## src/rtl/mem_bus_master.sv

```systemverilog
`default_nettype none
// ============================================================================
// Module   : mem_bus_master
// Purpose  : Memory side of the core's single shared memory port. Takes a
//            one-cycle request pulse from the MMU and runs exactly one
//            AXI4-Lite read or write transaction. When it completes, the
//            block returns a one-cycle response pulse with the read data.
//            There is no queueing: requests that arrive while busy are
//            dropped.
// Ports    : clk, rst (async, active-high)
//            request_enable/req_mode/req_addr/req_wdata/req_wstrb : MMU request
//            response_enable/resp_data/busy                      : MMU response
//            m_axi_ar*/r*/aw*/w*/b*                              : AXI4-Lite master
//            access_fault                                        : only with MEM_BUS_ERR_EN
// Options  : `define MEM_BUS_ERR_EN enables the access_fault port. SLVERR and
//            DECERR responses then raise a fault, and read data is forced to 0
//            when an error is returned.
// Revision : 1.0 - initial release
// ============================================================================
module mem_bus_master #(
  parameter int ADDR_W = 32,
  parameter int DATA_W = 32
) (
  input  logic                clk,
  input  logic                rst,
  // MMU request / response
  input  logic                request_enable,
  input  logic                req_mode,
  input  logic [ADDR_W-1:0]   req_addr,
  input  logic [DATA_W-1:0]   req_wdata,
  input  logic [DATA_W/8-1:0] req_wstrb,
  output logic                response_enable,
  output logic [DATA_W-1:0]   resp_data,
  output logic                busy,
  // AXI4-Lite read address
  output logic [ADDR_W-1:0]   m_axi_araddr,
  output logic                m_axi_arvalid,
  input  logic                m_axi_arready,
  output logic [2:0]          m_axi_arprot,
  // AXI4-Lite read data
  input  logic [DATA_W-1:0]   m_axi_rdata,
  input  logic [1:0]          m_axi_rresp,
  input  logic                m_axi_rvalid,
  output logic                m_axi_rready,
  // AXI4-Lite write address
  output logic [ADDR_W-1:0]   m_axi_awaddr,
  output logic                m_axi_awvalid,
  input  logic                m_axi_awready,
  output logic [2:0]          m_axi_awprot,
  // AXI4-Lite write data
  output logic [DATA_W-1:0]   m_axi_wdata,
  output logic [DATA_W/8-1:0] m_axi_wstrb,
  output logic                m_axi_wvalid,
  input  logic                m_axi_wready,
  // AXI4-Lite write response
  input  logic [1:0]          m_axi_bresp,
  input  logic                m_axi_bvalid,
  output logic                m_axi_bready
`ifdef MEM_BUS_ERR_EN
  ,
  output logic                access_fault
`endif
);

  typedef enum logic [2:0] {
    IDLE    = 3'd0,
    RD_ADDR = 3'd1,
    RD_DATA = 3'd2,
    WR_REQ  = 3'd3,
    WR_RESP = 3'd4,
    RESP    = 3'd5
  } state_e;

  state_e              state_q, state_d;
  logic [ADDR_W-1:0]   addr_q, addr_d;
  logic [DATA_W-1:0]   wdata_q, wdata_d;
  logic [DATA_W/8-1:0] wstrb_q, wstrb_d;
  logic                arvalid_q, arvalid_d;
  logic                rready_q, rready_d;
  logic                awvalid_q, awvalid_d;
  logic                wvalid_q, wvalid_d;
  logic                bready_q, bready_d;
  logic                aw_done_q, aw_done_d;
  logic                w_done_q, w_done_d;
  logic [DATA_W-1:0]   resp_data_q, resp_data_d;
  logic                resp_en_q, resp_en_d;
  logic                busy_q, busy_d;

  logic aw_hs;
  logic w_hs;
  assign aw_hs = awvalid_q && m_axi_awready;
  assign w_hs  = wvalid_q && m_axi_wready;

`ifdef MEM_BUS_ERR_EN
  // Error seen on the completing R/B beat, held until it is published in RESP.
  logic err_q, err_d;
  logic fault_q, fault_d;
  logic rresp_err;
  logic bresp_err;
  assign rresp_err = (m_axi_rresp == 2'b10) || (m_axi_rresp == 2'b11);
  assign bresp_err = (m_axi_bresp == 2'b10) || (m_axi_bresp == 2'b11);
`else
  // Response codes carry no meaning without error reporting.
  logic unused_resp;
  assign unused_resp = ^{m_axi_rresp, m_axi_bresp};
`endif

  always_ff @(posedge clk or posedge rst) begin
    if (rst) begin
      state_q     <= IDLE;
      addr_q      <= '0;
      wdata_q     <= '0;
      wstrb_q     <= '0;
      arvalid_q   <= 1'b0;
      rready_q    <= 1'b0;
      awvalid_q   <= 1'b0;
      wvalid_q    <= 1'b0;
      bready_q    <= 1'b0;
      aw_done_q   <= 1'b0;
      w_done_q    <= 1'b0;
      resp_data_q <= '0;
      resp_en_q   <= 1'b0;
      busy_q      <= 1'b0;
`ifdef MEM_BUS_ERR_EN
      err_q       <= 1'b0;
      fault_q     <= 1'b0;
`endif
    end else begin
      state_q     <= state_d;
      addr_q      <= addr_d;
      wdata_q     <= wdata_d;
      wstrb_q     <= wstrb_d;
      arvalid_q   <= arvalid_d;
      rready_q    <= rready_d;
      awvalid_q   <= awvalid_d;
      wvalid_q    <= wvalid_d;
      bready_q    <= bready_d;
      aw_done_q   <= aw_done_d;
      w_done_q    <= w_done_d;
      resp_data_q <= resp_data_d;
      resp_en_q   <= resp_en_d;
      busy_q      <= busy_d;
`ifdef MEM_BUS_ERR_EN
      err_q       <= err_d;
      fault_q     <= fault_d;
`endif
    end
  end

  always_comb begin
    state_d     = state_q;
    addr_d      = addr_q;
    wdata_d     = wdata_q;
    wstrb_d     = wstrb_q;
    arvalid_d   = arvalid_q;
    rready_d    = rready_q;
    awvalid_d   = awvalid_q;
    wvalid_d    = wvalid_q;
    bready_d    = bready_q;
    aw_done_d   = aw_done_q;
    w_done_d    = w_done_q;
    resp_data_d = resp_data_q;
    resp_en_d   = 1'b0;
`ifdef MEM_BUS_ERR_EN
    err_d       = err_q;
    fault_d     = fault_q;
`endif

    case (state_q)
      IDLE: begin
        if (request_enable) begin
          addr_d    = req_addr;
          wdata_d   = req_wdata;
          wstrb_d   = req_wstrb;
          aw_done_d = 1'b0;
          w_done_d  = 1'b0;
`ifdef MEM_BUS_ERR_EN
          err_d     = 1'b0;
          fault_d   = 1'b0;
`endif
          if (req_mode) begin
            awvalid_d = 1'b1;
            wvalid_d  = 1'b1;
            state_d   = WR_REQ;
          end else begin
            arvalid_d = 1'b1;
            state_d   = RD_ADDR;
          end
        end
      end

      RD_ADDR: begin
        if (arvalid_q && m_axi_arready) begin
          arvalid_d = 1'b0;
          rready_d  = 1'b1;
          state_d   = RD_DATA;
        end
      end

      RD_DATA: begin
        if (m_axi_rvalid && rready_q) begin
          rready_d    = 1'b0;
          resp_data_d = m_axi_rdata;
`ifdef MEM_BUS_ERR_EN
          err_d = rresp_err;
          if (rresp_err) begin
            resp_data_d = '0;
          end
`endif
          state_d = RESP;
        end
      end

      WR_REQ: begin
        // AW and W retire independently; each valid drops right after its
        // own handshake while the other channel may still be stalled.
        aw_done_d = aw_done_q || aw_hs;
        w_done_d  = w_done_q || w_hs;
        if (aw_hs) begin
          awvalid_d = 1'b0;
        end
        if (w_hs) begin
          wvalid_d = 1'b0;
        end
        if (aw_done_d && w_done_d) begin
          bready_d = 1'b1;
          state_d  = WR_RESP;
        end
      end

      WR_RESP: begin
        if (m_axi_bvalid && bready_q) begin
          bready_d    = 1'b0;
          resp_data_d = '0;
`ifdef MEM_BUS_ERR_EN
          err_d = bresp_err;
`endif
          state_d = RESP;
        end
      end

      RESP: begin
        // The pulse register is loaded here so it is visible in the
        // following cycle, when the FSM is already back in IDLE and able to
        // accept a back-to-back request.
        resp_en_d = 1'b1;
`ifdef MEM_BUS_ERR_EN
        fault_d   = err_q;
`endif
        state_d   = IDLE;
      end

      default: begin
        state_d = IDLE;
      end
    endcase
  end

  // Registered busy flag that tracks the state register exactly.
  assign busy_d = (state_d != IDLE);

  assign response_enable = resp_en_q;
  assign resp_data       = resp_data_q;
  assign busy            = busy_q;
  assign m_axi_araddr    = addr_q;
  assign m_axi_arvalid   = arvalid_q;
  assign m_axi_arprot    = 3'b000;
  assign m_axi_rready    = rready_q;
  assign m_axi_awaddr    = addr_q;
  assign m_axi_awvalid   = awvalid_q;
  assign m_axi_awprot    = 3'b000;
  assign m_axi_wdata     = wdata_q;
  assign m_axi_wstrb     = wstrb_q;
  assign m_axi_wvalid    = wvalid_q;
  assign m_axi_bready    = bready_q;
`ifdef MEM_BUS_ERR_EN
  assign access_fault    = fault_q;
`endif

endmodule
`default_nettype wire

```

## config.mk

```make
export PLATFORM = asap7
export DESIGN_NAME = mem_bus_master
export DESIGN_NICKNAME = d
export VERILOG_FILES = /design/src/rtl/mem_bus_master.sv
export SDC_FILE = /design/constraint.sdc
export NUM_CORES = 1
export LEC_CHECK = 0
export BUFFER_PORTS_ARGS = -buffer_cell BUFx4_ASAP7_75t_R
export CAP_MARGIN = 25
export CORE_MARGIN = 1
export CORE_UTILIZATION = 40
export CORNER = WC
export DETAILED_ROUTE_END_ITERATION = 12
export PLACE_DENSITY = 0.68
export SLEW_MARGIN = 15
export SYNTH_ARGS = -nofsm -noshare
export SYNTH_HDL_FRONTEND = slang
export SYNTH_SLANG_ARGS = --single-unit
```

## constraint.sdc

```tcl
# times in ps, capacitances in fF
create_clock -name clk -period 760 [get_ports clk]
set_input_delay 38 -clock clk [delete_from_list [all_inputs] [get_ports clk]]
set_output_delay 38 -clock clk [all_outputs]
set_load 1 [all_outputs]
```

After elaboration in Yosys (flattened, before gate mapping) --
Index checks and enable logic that the tools add are counted. Widths: inputs -> output; s select.
Storage, ports and cells: bits in registers 112, output and inout port bits 145, word-level logic and storage cells 81, input bits 113
Cells by class: reduce and logical (&&, ||, !) cells 23, equal/unequal tests 14, mux-type cells 30
Operators by type and width (count):
- $mux 32 | 2
- $pmux 32 s2 | 1
- $ne 2x2->1 const B | 9
- $mux 3 | 5
- $pmux 3 s5 | 1
- $pmux 1 s2 | 7
- $mux 1 | 13
- $reduce_and 4->1 | 3
- $reduce_bool 2->1 | 5
- $reduce_and 3->1 | 3
- $eq 3x2->1 const B | 2
- $eq 3x3->1 const B | 2
- $logic_and 1x1->1 | 6
- $reduce_and 2->1 | 2
- $eq 3x1->1 const B | 1
- $logic_not 3->1 | 1
- $reduce_bool 3->1 | 1
- $logic_or 1x1->1 | 2
- $mux 2 | 1

Logic depth before layout (Yosys ltp) --
Gate-level depths: netlist (run 1).
depth after elaboration 6, mapped depth 6, mapped depth without buffers 4

Worst setup path after synthesis (run 1) --
Ideal clock, no wire load.
path kind register to register, start register state_q[0], end register addr_q[23] (netlist: m_axi_araddr[23]), required time 725.9 ps, buffers on the path 3, stages on the path, launching flop included 7, library setup time 34.1 ps, arrival 325.7 ps, setup slack 400.2 ps, clock period less this slack 359.8 ps, path through DFFASRHQNx1 -> BUFx4f -> AND4x2 -> BUFx3 -> BUFx3 -> OR2x2 -> OA21x2
Between the ends: longest elaborated chain between the ends 2
RTL lines:
- start, declared | line 74 | state_e state_q, state_d;
- start signal, assigned | line 129 | state_q <= state_d;
- $logic_not 3->1 | line 169 | case (state_q)
- $reduce_and 2->1 (no source line)
- end signal, assigned | line 130 | addr_q <= addr_d;
- end, declared | line 75 | logic [ADDR_W-1:0] addr_q, addr_d;
No other way between the ends. A chain may end at the register's enable or synchronous reset.

Worst setup path in the final report (run 1) --
start register state_q[0], end register wdata_q[4] (netlist: m_axi_wdata[4])
Between the ends: longest elaborated chain between the ends 2
RTL lines:
- $logic_not 3->1 | line 169
- $reduce_and 2->1 (no source line)
- end signal, assigned | line 131 | wdata_q <= wdata_d;
- end, declared | line 76 | logic [DATA_W-1:0] wdata_q, wdata_d;
No other way between the ends.

==> metrics.txt, run 1 <==
sequential area share after synthesis 0.564; max-slew violations 0; Netlist Area Pre-Place 75.2 µm²; routability cong. 0.555; Pre-Repair DR Iteration Count 3; Setup Skew 8.29 ps; largest net degree at the start of global routing 60; CP Launch Type register; Yosys reg bits 112; H-tree level count 3; vias per cell 5.67; GR Overflow Total 0; HP Class in2reg; Worst-path clk slew 44 ps; hold slack final 7.20 ps; first-pass GRT wire length 2.97 mm; fin crit period 526 ps; Worst-Skew Late Latency 99 ps; GR Util All Layers 0.0926; M4 wire length 264 µm; DR WL M3 943 µm; critical path class reg2reg; IO buf count 247; setup violators final 0; Slew headroom 0.223; DR WL/cell 1.75 µm; Detail Route Antenna Nets 0; Via Count 6,420; register area 42.5 µm²; Core ar. 184 µm²; Max VDD drop 1.71 mV; endpoint type of the worst setup path register; Root Buffer BUFx4; Async SR Flop Fraction 1.00; detailed-placement wirelength estimate 1.36 mm; clock tree buffer depth 2; Final Hold Vio Count 0; Die X 15.7 µm; die area 247 µm²; yosys warns 1; TritonCTS Buffers 9; 1st-iter DRT viols 125; nets 1,141; area occupied by multi-input gates 22.1 µm²; pwr/cell area 6430 nW/µm²; f_max 1.90 GHz; outcome finished, final reports clean; unrepaired setup endpoints after global routing false; Synth cell types 30; post-layout util 0.651; arrival time worst endpoint 599 ps; Initial Util 0.408; Max Cap Viol 0; Layout fillers 840; Pleak 1260 nW; number of placed I/O pins 258; period utilization 0.691; setup TNS 0 ps; PnR Total Power 0.772 mW; CTS tree done; vias in the first global route 6,111; top_reg_cell synth DFFASRHQNx1; die span in y 15.7 µm; wl on M2 672 µm; Crit path required time 833 ps; post-synthesis cell count 509; post-CTS sizing 0; Syn-to-layout area delta 59.6%; Ant. Diodes 0; DR DRC count 0; crit-path max FO 53; site row count 50; clk sinks 112; Mean Syn Cell Area 0.148 µm²; total detailed-routing wirelength 1.98 mm; share of layout cells above drive strength 1 0.632; worst slew pin tran 249 ps
cells in the mapped netlist, types with 2 or more instances:
cell type | n | area share
AND2x2 | 4 | 0.0047
AND3x1 | 6 | 0.0070
AND4x1 | 3 | 0.0041
AO21x1 | 2 | 0.0023
AO22x1 | 2 | 0.0035
AO22x2 | 30 | 0.058
AOI21x1 | 3 | 0.0047
BUFx12f | 3 | 0.010
BUFx2 | 51 | 0.049
BUFx3 | 6 | 0.0070
DFFASRHQNx1 | 112 | 0.56
INVx1 | 118 | 0.069
NOR2x1 | 3 | 0.0035
OA21x2 | 73 | 0.099
OAI21x1 | 4 | 0.0062
OR2x2 | 69 | 0.080
OR3x1 | 4 | 0.0047
OR4x1 | 3 | 0.0041
OR5x1 | 2 | 0.0031
cells in the final DEF, fill, tap and decap left out, drive strengths merged:
cell type,Yosys,final
AND2,5,5
AND4,4,4
OA21,73,73
OR3,4,4
OR2,69,69
INV,120,124
OA22,1,1
TIEHI,1,112
AOI21,3,3
OR4,3,3
BUF,62,466
AND3,6,6
OR5,2,2
TIELO,1,6
DFFASRHQN,112,112
NAND2,2,2
NOR2,3,3
AO22,32,32
AO21,2,2
OAI21,4,4
metrics by stage:
step / cells / worst slack [ps] / instance area, µm²
after floorplan: 625 / 194 / 80.3
after global routing: 1133 / 222 / 120
after CTS: 1062 / 242 / 115
final: 1133 / 234 / 120
after detailed placement: 914 / 248 / 104
after global placement: 914 / 248 / 104
routing by layer:
metal | vias to the layer above | share of wire | GRT usage
M1 | 2444 | - | -
M2 | 3382 | 0.34 | 0.196
M3 | 471 | 0.48 | 0.181
M4 | 123 | 0.13 | 0.0507
M5 | 0 | 0.050 | 0.0290
M6 | 0 | 0 | 0
M7 | - | 0 | 0
state kept, by name (all words and copies together) (netlist names):
name             count
aw_done_q            1
busy                 1
m_axi_araddr        32
m_axi_arvalid        1
m_axi_awvalid        1
m_axi_bready         1
m_axi_rready         1
m_axi_wdata         32
m_axi_wstrb          4
m_axi_wvalid         1
resp_data           32
response_enable      1
state_q              3
w_done_q             1
power by group:
part / internal, mW / switching [mW] / total [mW]
clock: 0.0252 / 0.0433 / 0.0686
sequential: 0.240 / 0.0254 / 0.265
combinational: 0.275 / 0.162 / 0.438
total: 0.540 / 0.231 / 0.772
path summary, 6_finish.rpt:
path | cells after the start | slack (ps) | to | from
worst max-delay path | 4 | 234 | m_axi_wdata[4] | state_q[0]
worst min-delay path | 3 | 7 | m_axi_wdata[12] | req_wdata[12]
worst max register to register | 4 | 234 | m_axi_wdata[4] | state_q[0]
worst min register to register | 1 | 85 | m_axi_awvalid | m_axi_awvalid
max in group asynchronous | 4 | 534 | m_axi_araddr[6] | rst
min in group asynchronous | 3 | 10 | resp_data[25] | rst
final cells by class:
class                           instances  area share
Multi-Input combinational cell        213       0.184
Tap cell                              100      0.0243
Clock buffer                           12      0.0106
Timing Repair Buffer                  454       0.337
Tie cell                              118      0.0430
Inverter                              120      0.0446
Clock inverter                          4     0.00279
Sequential cell                       112       0.354
logic make-up after synthesis:
group                  after synthesis  synth area share
buffers and inverters              182             0.141
AOI/OAI and AO/OA                  115             0.176
and+or+nand+nor                     98             0.118
DFF                                112             0.564
other                                2           0.00116
worst max-delay path, cell delays in order, from the launching register on:
cell and delay, ps:
DFFASRHQNx1 150, NAND2x1 57, OR3x1 120, BUFx6f 91, OA21x2 56
repair_timing:
action                    4_1_cts  5_1_grt
hold buffers                  132       71
setup buffers                   0        0
hold endpoints to repair      156       71
(Power assumes the default switching activity.)
==> inputs of run 2 (changes only) <==
Settings changed: PLACE_DENSITY 0.68 to 0.71.
Clock period 760 ps to 442 ps, I/O delays scaled along.
==> metrics.txt, run 2 (synthesis gave the netlist of run 1 again) <==
f_max 2.39 GHz (+25%); Int Pwr 0.949 mW (+76%); post-CTS sizing 0 (unchanged); Max VDD drop 2.92 mV (+71%); Comb pwr share 0.562 (-0.005); CP Launch Type register; hold wc startpoint m_axi_bvalid; wl on M2 649 µm (-3.4%); Pre-Repair DR Iteration Count 3 (unchanged); outcome finished, final reports clean; DR WL M3 944 µm (+0.11%); Die X 15.7 µm (unchanged); Layout fillers 842 (+0.24%); DR DRC count 0 (unchanged); Root Buffer BUFx4; area occupied by multi-input gates 22.1 µm² (unchanged); Core ar. 184 µm² (unchanged); GR Overflow Total 0 (unchanged); GR Util All Layers 0.0962 (+0.00365); arrival time worst endpoint 489 ps (-110 ps); commonest non-fill, non-tap cells in the layout BUFx4 (256), BUFx2 (213), INVx1 (117), DFFASRHQNx1 (112), TIEHIx1 (112); reg-to-reg startpoint state_q[0]; most common cell after layout, fill and taps aside BUFx4; Worst-Skew Late Latency 97 ps (-2 ps); NetSw 0.397 mW (+72%); Final Hold Vio Count 0 (unchanged); max-slew violations 0 (unchanged); post-layout util 0.659 (+0.00790); endpoint type of the worst setup path register; Seq pwr share 0.337 (-0.007); Worst-path clk slew 45 ps (about the same); vias per cell 5.60 (-1.2%); Slew headroom 0.405 (+0.181); vias in the first global route 6,462 (+5.7%); number of placed I/O pins 258 (unchanged); nets 1,154 (+1.1%); routability cong. 0.568 (+2.4%); M4 wire length 245 µm (-7.2%); Pleak 1290 nW (+2.2%); share of layout cells above drive strength 1 0.637 (+0.00457); CTS tree done; TritonCTS Buffers 9 (unchanged); IO buf count 247 (unchanged); FF-to-FF setup slack 23 ps (-211 ps); Detail Route Antenna Nets 0 (unchanged); HP Class in2reg; detailed-placement wirelength estimate 1.34 mm (-1.0%); unrepaired setup endpoints after global routing false; clock power share 0.101 (+0.012); die span in y 15.7 µm (unchanged); Crit path required time 512 ps (-321 ps); setup TNS 0 ps (unchanged); site row count 50 (unchanged); Critical Path Source state_q[0]; crit-path max FO 50 (-5.7%); period utilization 0.948 (+0.256); sw frac 0.295 (-0.00479); Syn-to-layout area delta 61.5%; setup violators final 0 (unchanged); largest net degree at the start of global routing 53 (-12%); total detailed-routing wirelength 1.95 mm (-1.4%); clk sinks 112 (unchanged); worst slew pin tran 190 ps (-58.1 ps); Via Count 6,416 (-0.062%); clock tree buffer depth 2 (unchanged); critical path class reg2reg; Ant. Diodes 0 (unchanged); Initial Util 0.408 (unchanged); fin crit period 419 ps (-107 ps); DR WL/cell 1.70 µm (-2.5%); Setup Skew 7.00 ps (-1.29 ps); pwr/cell area 11,100 nW/µm² (+72%); die area 247 µm² (unchanged); 1st-iter DRT viols 117 (-6.4%); H-tree level count 3 (unchanged); Max Cap Viol 0 (unchanged); register area 42.5 µm² (unchanged); first-pass GRT wire length 3.08 mm (+3.5%)
## run 2: cell count changes in the layout (fill, tap and decap cells not counted), sizes merged
| cell | before | now |
|---|---|---|
| BUF | 466 | 481 |
| INV | 124 | 122 |
## run 2: final timing paths
check                                   end  cells past startpoint
max                        m_axi_araddr[11]                      4
max in group asynchronous      resp_data[3]                      5
min                            m_axi_bready                      4
min in group asynchronous  m_axi_araddr[11]                      4
min reg2reg                   m_axi_awvalid                      1
max reg2reg                m_axi_araddr[11]                      4
## run 2: what timing repair did
action                                 4_1_cts  5_1_grt
hold buffers                               188       23
endpoints found under the hold margin      156       62
setup buffers                                0        0
## run 2: metal layers
metal,track usage,part of all wire
M2,0.197,0.33
M3,0.194,0.48
M4,0.0454,0.13
M5,0.0368,0.058
M6,0,0
M7,0,0
## run 2: layout make-up
cell class              count  area share
flip-flops and latches    112       0.349
clock inverters             2     0.00168
clock buffers              14      0.0146
repair buffers            467       0.342
well taps                 100      0.0240
inverters                 120      0.0440
multi-input cells         213       0.182
tie cells                 118      0.0425
## run 2: critical path, cell delays in order (launching register included)
cell	delay, ps
DFFASRHQNx1	148
AND4x2	83
BUFx6f	50
OR2x2	53
OA21x2	32
## run 2: through the flow
stage               hold WS [ps]  setup slack [ps]  cell area (µm²)  instances  power (mW)
global route                3.60              14.1              121       1146        1.40
finish                      8.07              23.0              121       1146        1.35
global placement            71.3              45.1              104        919        1.18
CTS                        -38.8              33.6              120       1123        1.35
floorplan                   33.1              82.2             80.3        625       0.917
detailed placement          71.6              39.7              104        919        1.19
## run 2: power by group through the flow
| stage | clock network (mW) | registers (mW) | logic (mW) |
|---|---|---|---|
| 5_1_grt | 0.146 | 0.460 | 0.794 |
| 2_1_floorplan | 0 | 0.452 | 0.465 |
| 3_3_place_gp | 0 | 0.461 | 0.722 |
| 4_1_cts | 0.138 | 0.454 | 0.755 |
| 6_report | 0.136 | 0.454 | 0.757 |
| 3_5_place_dp | 0 | 0.463 | 0.729 |
==> inputs of run 3 (changes only) <==
Settings changed: ABC_AREA from default to 1, CAP_MARGIN 25 to 20, PLACE_DENSITY 0.71 to 0.7.
==> metrics.txt, run 3 <==
Layout fillers 930 (+10%); HP Class in2async; Max Cap Viol 0 (unchanged); critical path class reg2reg; endpoint type of the worst setup path register; vias per cell 5.49 (-1.9%); clk sinks 112 (unchanged); Crit path required time 513 ps (about the same); setup violators final 0 (unchanged); synth top area cells DFFASRHQNx1 (54%), NOR2x1 (8.3%), AO21x2 (7.8%), INVx1 (6.7%), AO22x2 (5.6%); GR Util All Layers 0.0883 (-0.00793); nets 1,168 (+1.2%); die span in y 16.0 µm (+1.6%); worst slew pin tran 217 ps (+26.9 ps); setup TNS 0 ps (unchanged); largest area contributor in the netlist DFFASRHQNx1; pwr/cell area 10,700 nW/µm² (-3.5%); fin crit period 412 ps (-6.66 ps); period utilization 0.933 (-0.0151); largest net degree at the start of global routing 59 (+11%); slowest CP cell DFFASRHQNx1; crit-path max FO 5 (-90%); Root Buffer BUFx4; top_reg_cell synth DFFASRHQNx1; commonest non-fill, non-tap cells in the layout BUFx4 (256), BUFx2 (220), INVx1 (118), DFFASRHQNx1 (112), TIEHIx1 (112); first-pass GRT wire length 2.96 mm (-3.6%); H-tree level count 3 (unchanged); Syn-to-layout area delta 58.0%; detailed-placement wirelength estimate 1.33 mm (-1.2%); vias in the first global route 6,181 (-4.3%); Yosys reg bits 112 (unchanged); Via Count 6,381 (-0.55%); Pleak 1300 nW (+0.29%); routability cong. 0.529 (-7.0%); Post-Place Cells 931 (+1.3%); post-CTS sizing 0 (unchanged); site row count 51 (+2.0%); most common cell after layout, fill and taps aside BUFx4; DR WL/cell 1.58 µm (-6.9%); Setup Skew 7.63 ps (+0.635 ps); f_max 2.43 GHz (+1.6%); arrival time worst endpoint 484 ps (-5 ps); fin cells 1,162 (+1.4%); 1st-iter DRT viols 126 (+7.7%); top cell type's share of synthesized area 0.544 (-0.0204); GR Overflow Total 0 (unchanged); Async SR Flop Fraction 1.00 (unchanged); max-slew violations 0 (unchanged); FF-to-FF setup slack 30 ps (+7 ps); Slew headroom 0.321 (-0.0839); top cells by count, synth INVx1 (119), DFFASRHQNx1 (112), NOR2x1 (74); most frequent cell after synthesis INVx1; number of placed I/O pins 258 (unchanged); clock tree buffer depth 2 (unchanged); Mean Syn Cell Area 0.151 µm² (+2.0%); Ant. Diodes 0 (unchanged); IO buf count 247 (unchanged); yosys warns 1 (unchanged); post-synthesis cell count 518 (+1.8%); CTS tree done; Slowest Stage Delay on Critical Path 127 ps (-21 ps); Detail Route Antenna Nets 0 (unchanged); outcome finished, final reports clean; share of layout cells above drive strength 1 0.563 (-0.0735); sequential area share after synthesis 0.544 (-0.0204); Netlist Area Pre-Place 78.1 µm² (+3.8%); unrepaired setup endpoints after global routing false; CP Launch Type register; die area 255 µm² (+3.3%); Die X 16.0 µm (+1.6%); Max VDD drop 2.70 mV (-7.3%); Worst-path clk slew 49 ps (+4 ps); Critical Path, Cell by Cell INVx1 -> NAND2x2 -> INVx1 -> OAI22x1 -> OAI21x1 -> BUFx2 -> NAND2x1 -> BUFx2; Pre-Repair DR Iteration Count 3 (unchanged); Core ar. 192 µm² (+4.0%); Worst-Skew Late Latency 98 ps (about the same); Initial Util 0.407 (-0.00101); total detailed-routing wirelength 1.84 mm (-5.6%); Final Hold Vio Count 0 (unchanged); Synth cell types 32 (+6.7%); TritonCTS Buffers 9 (unchanged); DR DRC count 0 (unchanged)
[run 3: cell types whose count changed in the layout (fill, tap and decap cells not counted), sizes merged, moves of 7 or more]
cell	delta
INV	+7
AO21	+70
NAND3	+7
OA21	-71
OR2	-69
NOR2	+74
[run 3: repair_timing]
item	in CTS	in global routing
setup buffers	0	1
hold endpoints to repair	160	67
hold buffers	190	24
endpoints found under the setup margin	0	4
[run 3: layout make-up]
class / count / area (µm²) / share of cell area
flip-flops and latches: 112 / 42.5 / 0.344
repair buffers: 473 / 42.1 / 0.341
multi-input cells: 216 / 23.3 / 0.189
inverters: 125 / 5.64 / 0.0457
tie cells: 118 / 5.16 / 0.0418
well taps: 102 / 2.97 / 0.0241
clock buffers: 11 / 1.06 / 0.00863
clock inverters: 5 / 0.714 / 0.00579
[run 3: final timing paths]
path,from,to,cells after the start
max,state_q[0],m_axi_wvalid,8
min,rst,m_axi_araddr[30],3
max reg2reg,state_q[0],m_axi_wvalid,8
min reg2reg,m_axi_rready,m_axi_rready,1
max in group asynchronous,rst,m_axi_rready,4
min in group clk,req_addr[21],m_axi_araddr[21],4
[run 3: stage by stage]
stage          worst slack, ps  area [µm²]  hold slack [ps]   util  power (mW)
2_1_floorplan             94.3        83.1             32.7      -       0.943
3_3_place_gp              31.5         106             70.4  0.552        1.17
3_5_place_dp              25.1         106             70.7  0.552        1.18
4_1_cts                   17.1         121            -39.8  0.633        1.32
5_1_grt                   10.9         123           0.0663  0.643        1.37
6_report                  29.7         123             1.29  0.643        1.32
[run 3: where the power goes]
| group | internal [mW] | switching [mW] | leakage [nW] |
|---|---|---|---|
| Combinational | 0.441 | 0.301 | 1010 |
| Sequential | 0.392 | 0.0685 | 257 |
| Clock | 0.0383 | 0.0783 | 25.1 |
| Total | 0.871 | 0.448 | 1300 |
[run 3: kinds of logic (layout without fill, tap and decap cells)]
| logic type | after synthesis | count (layout) | share of synthesized area |
|---|---|---|---|
| other | 2 | 118 | 0.00112 |
| AOI/OAI and AO/OA | 117 | 117 | 0.171 |
| buffers and inverters | 188 | 614 | 0.157 |
| DFF | 112 | 112 | 0.544 |
| and+or+nand+nor | 99 | 99 | 0.127 |
[run 3: worst max-delay path: cells and delay by family (launching register included)]
kind | cells | cell delay (ps)
compound gates | 2 | 54
buf+inv | 4 | 144
flops | 1 | 127
simple gates | 2 | 60
[run 3: metal layers]
| layer | wire (µm) | global-route usage |
|---|---|---|
| M2 | 644 | 0.188 |
| M3 | 882 | 0.175 |
| M4 | 168 | 0.0246 |
| M5 | 147 | 0.0472 |
| M6 | 0 | 0 |
| M7 | 0 | 0 |
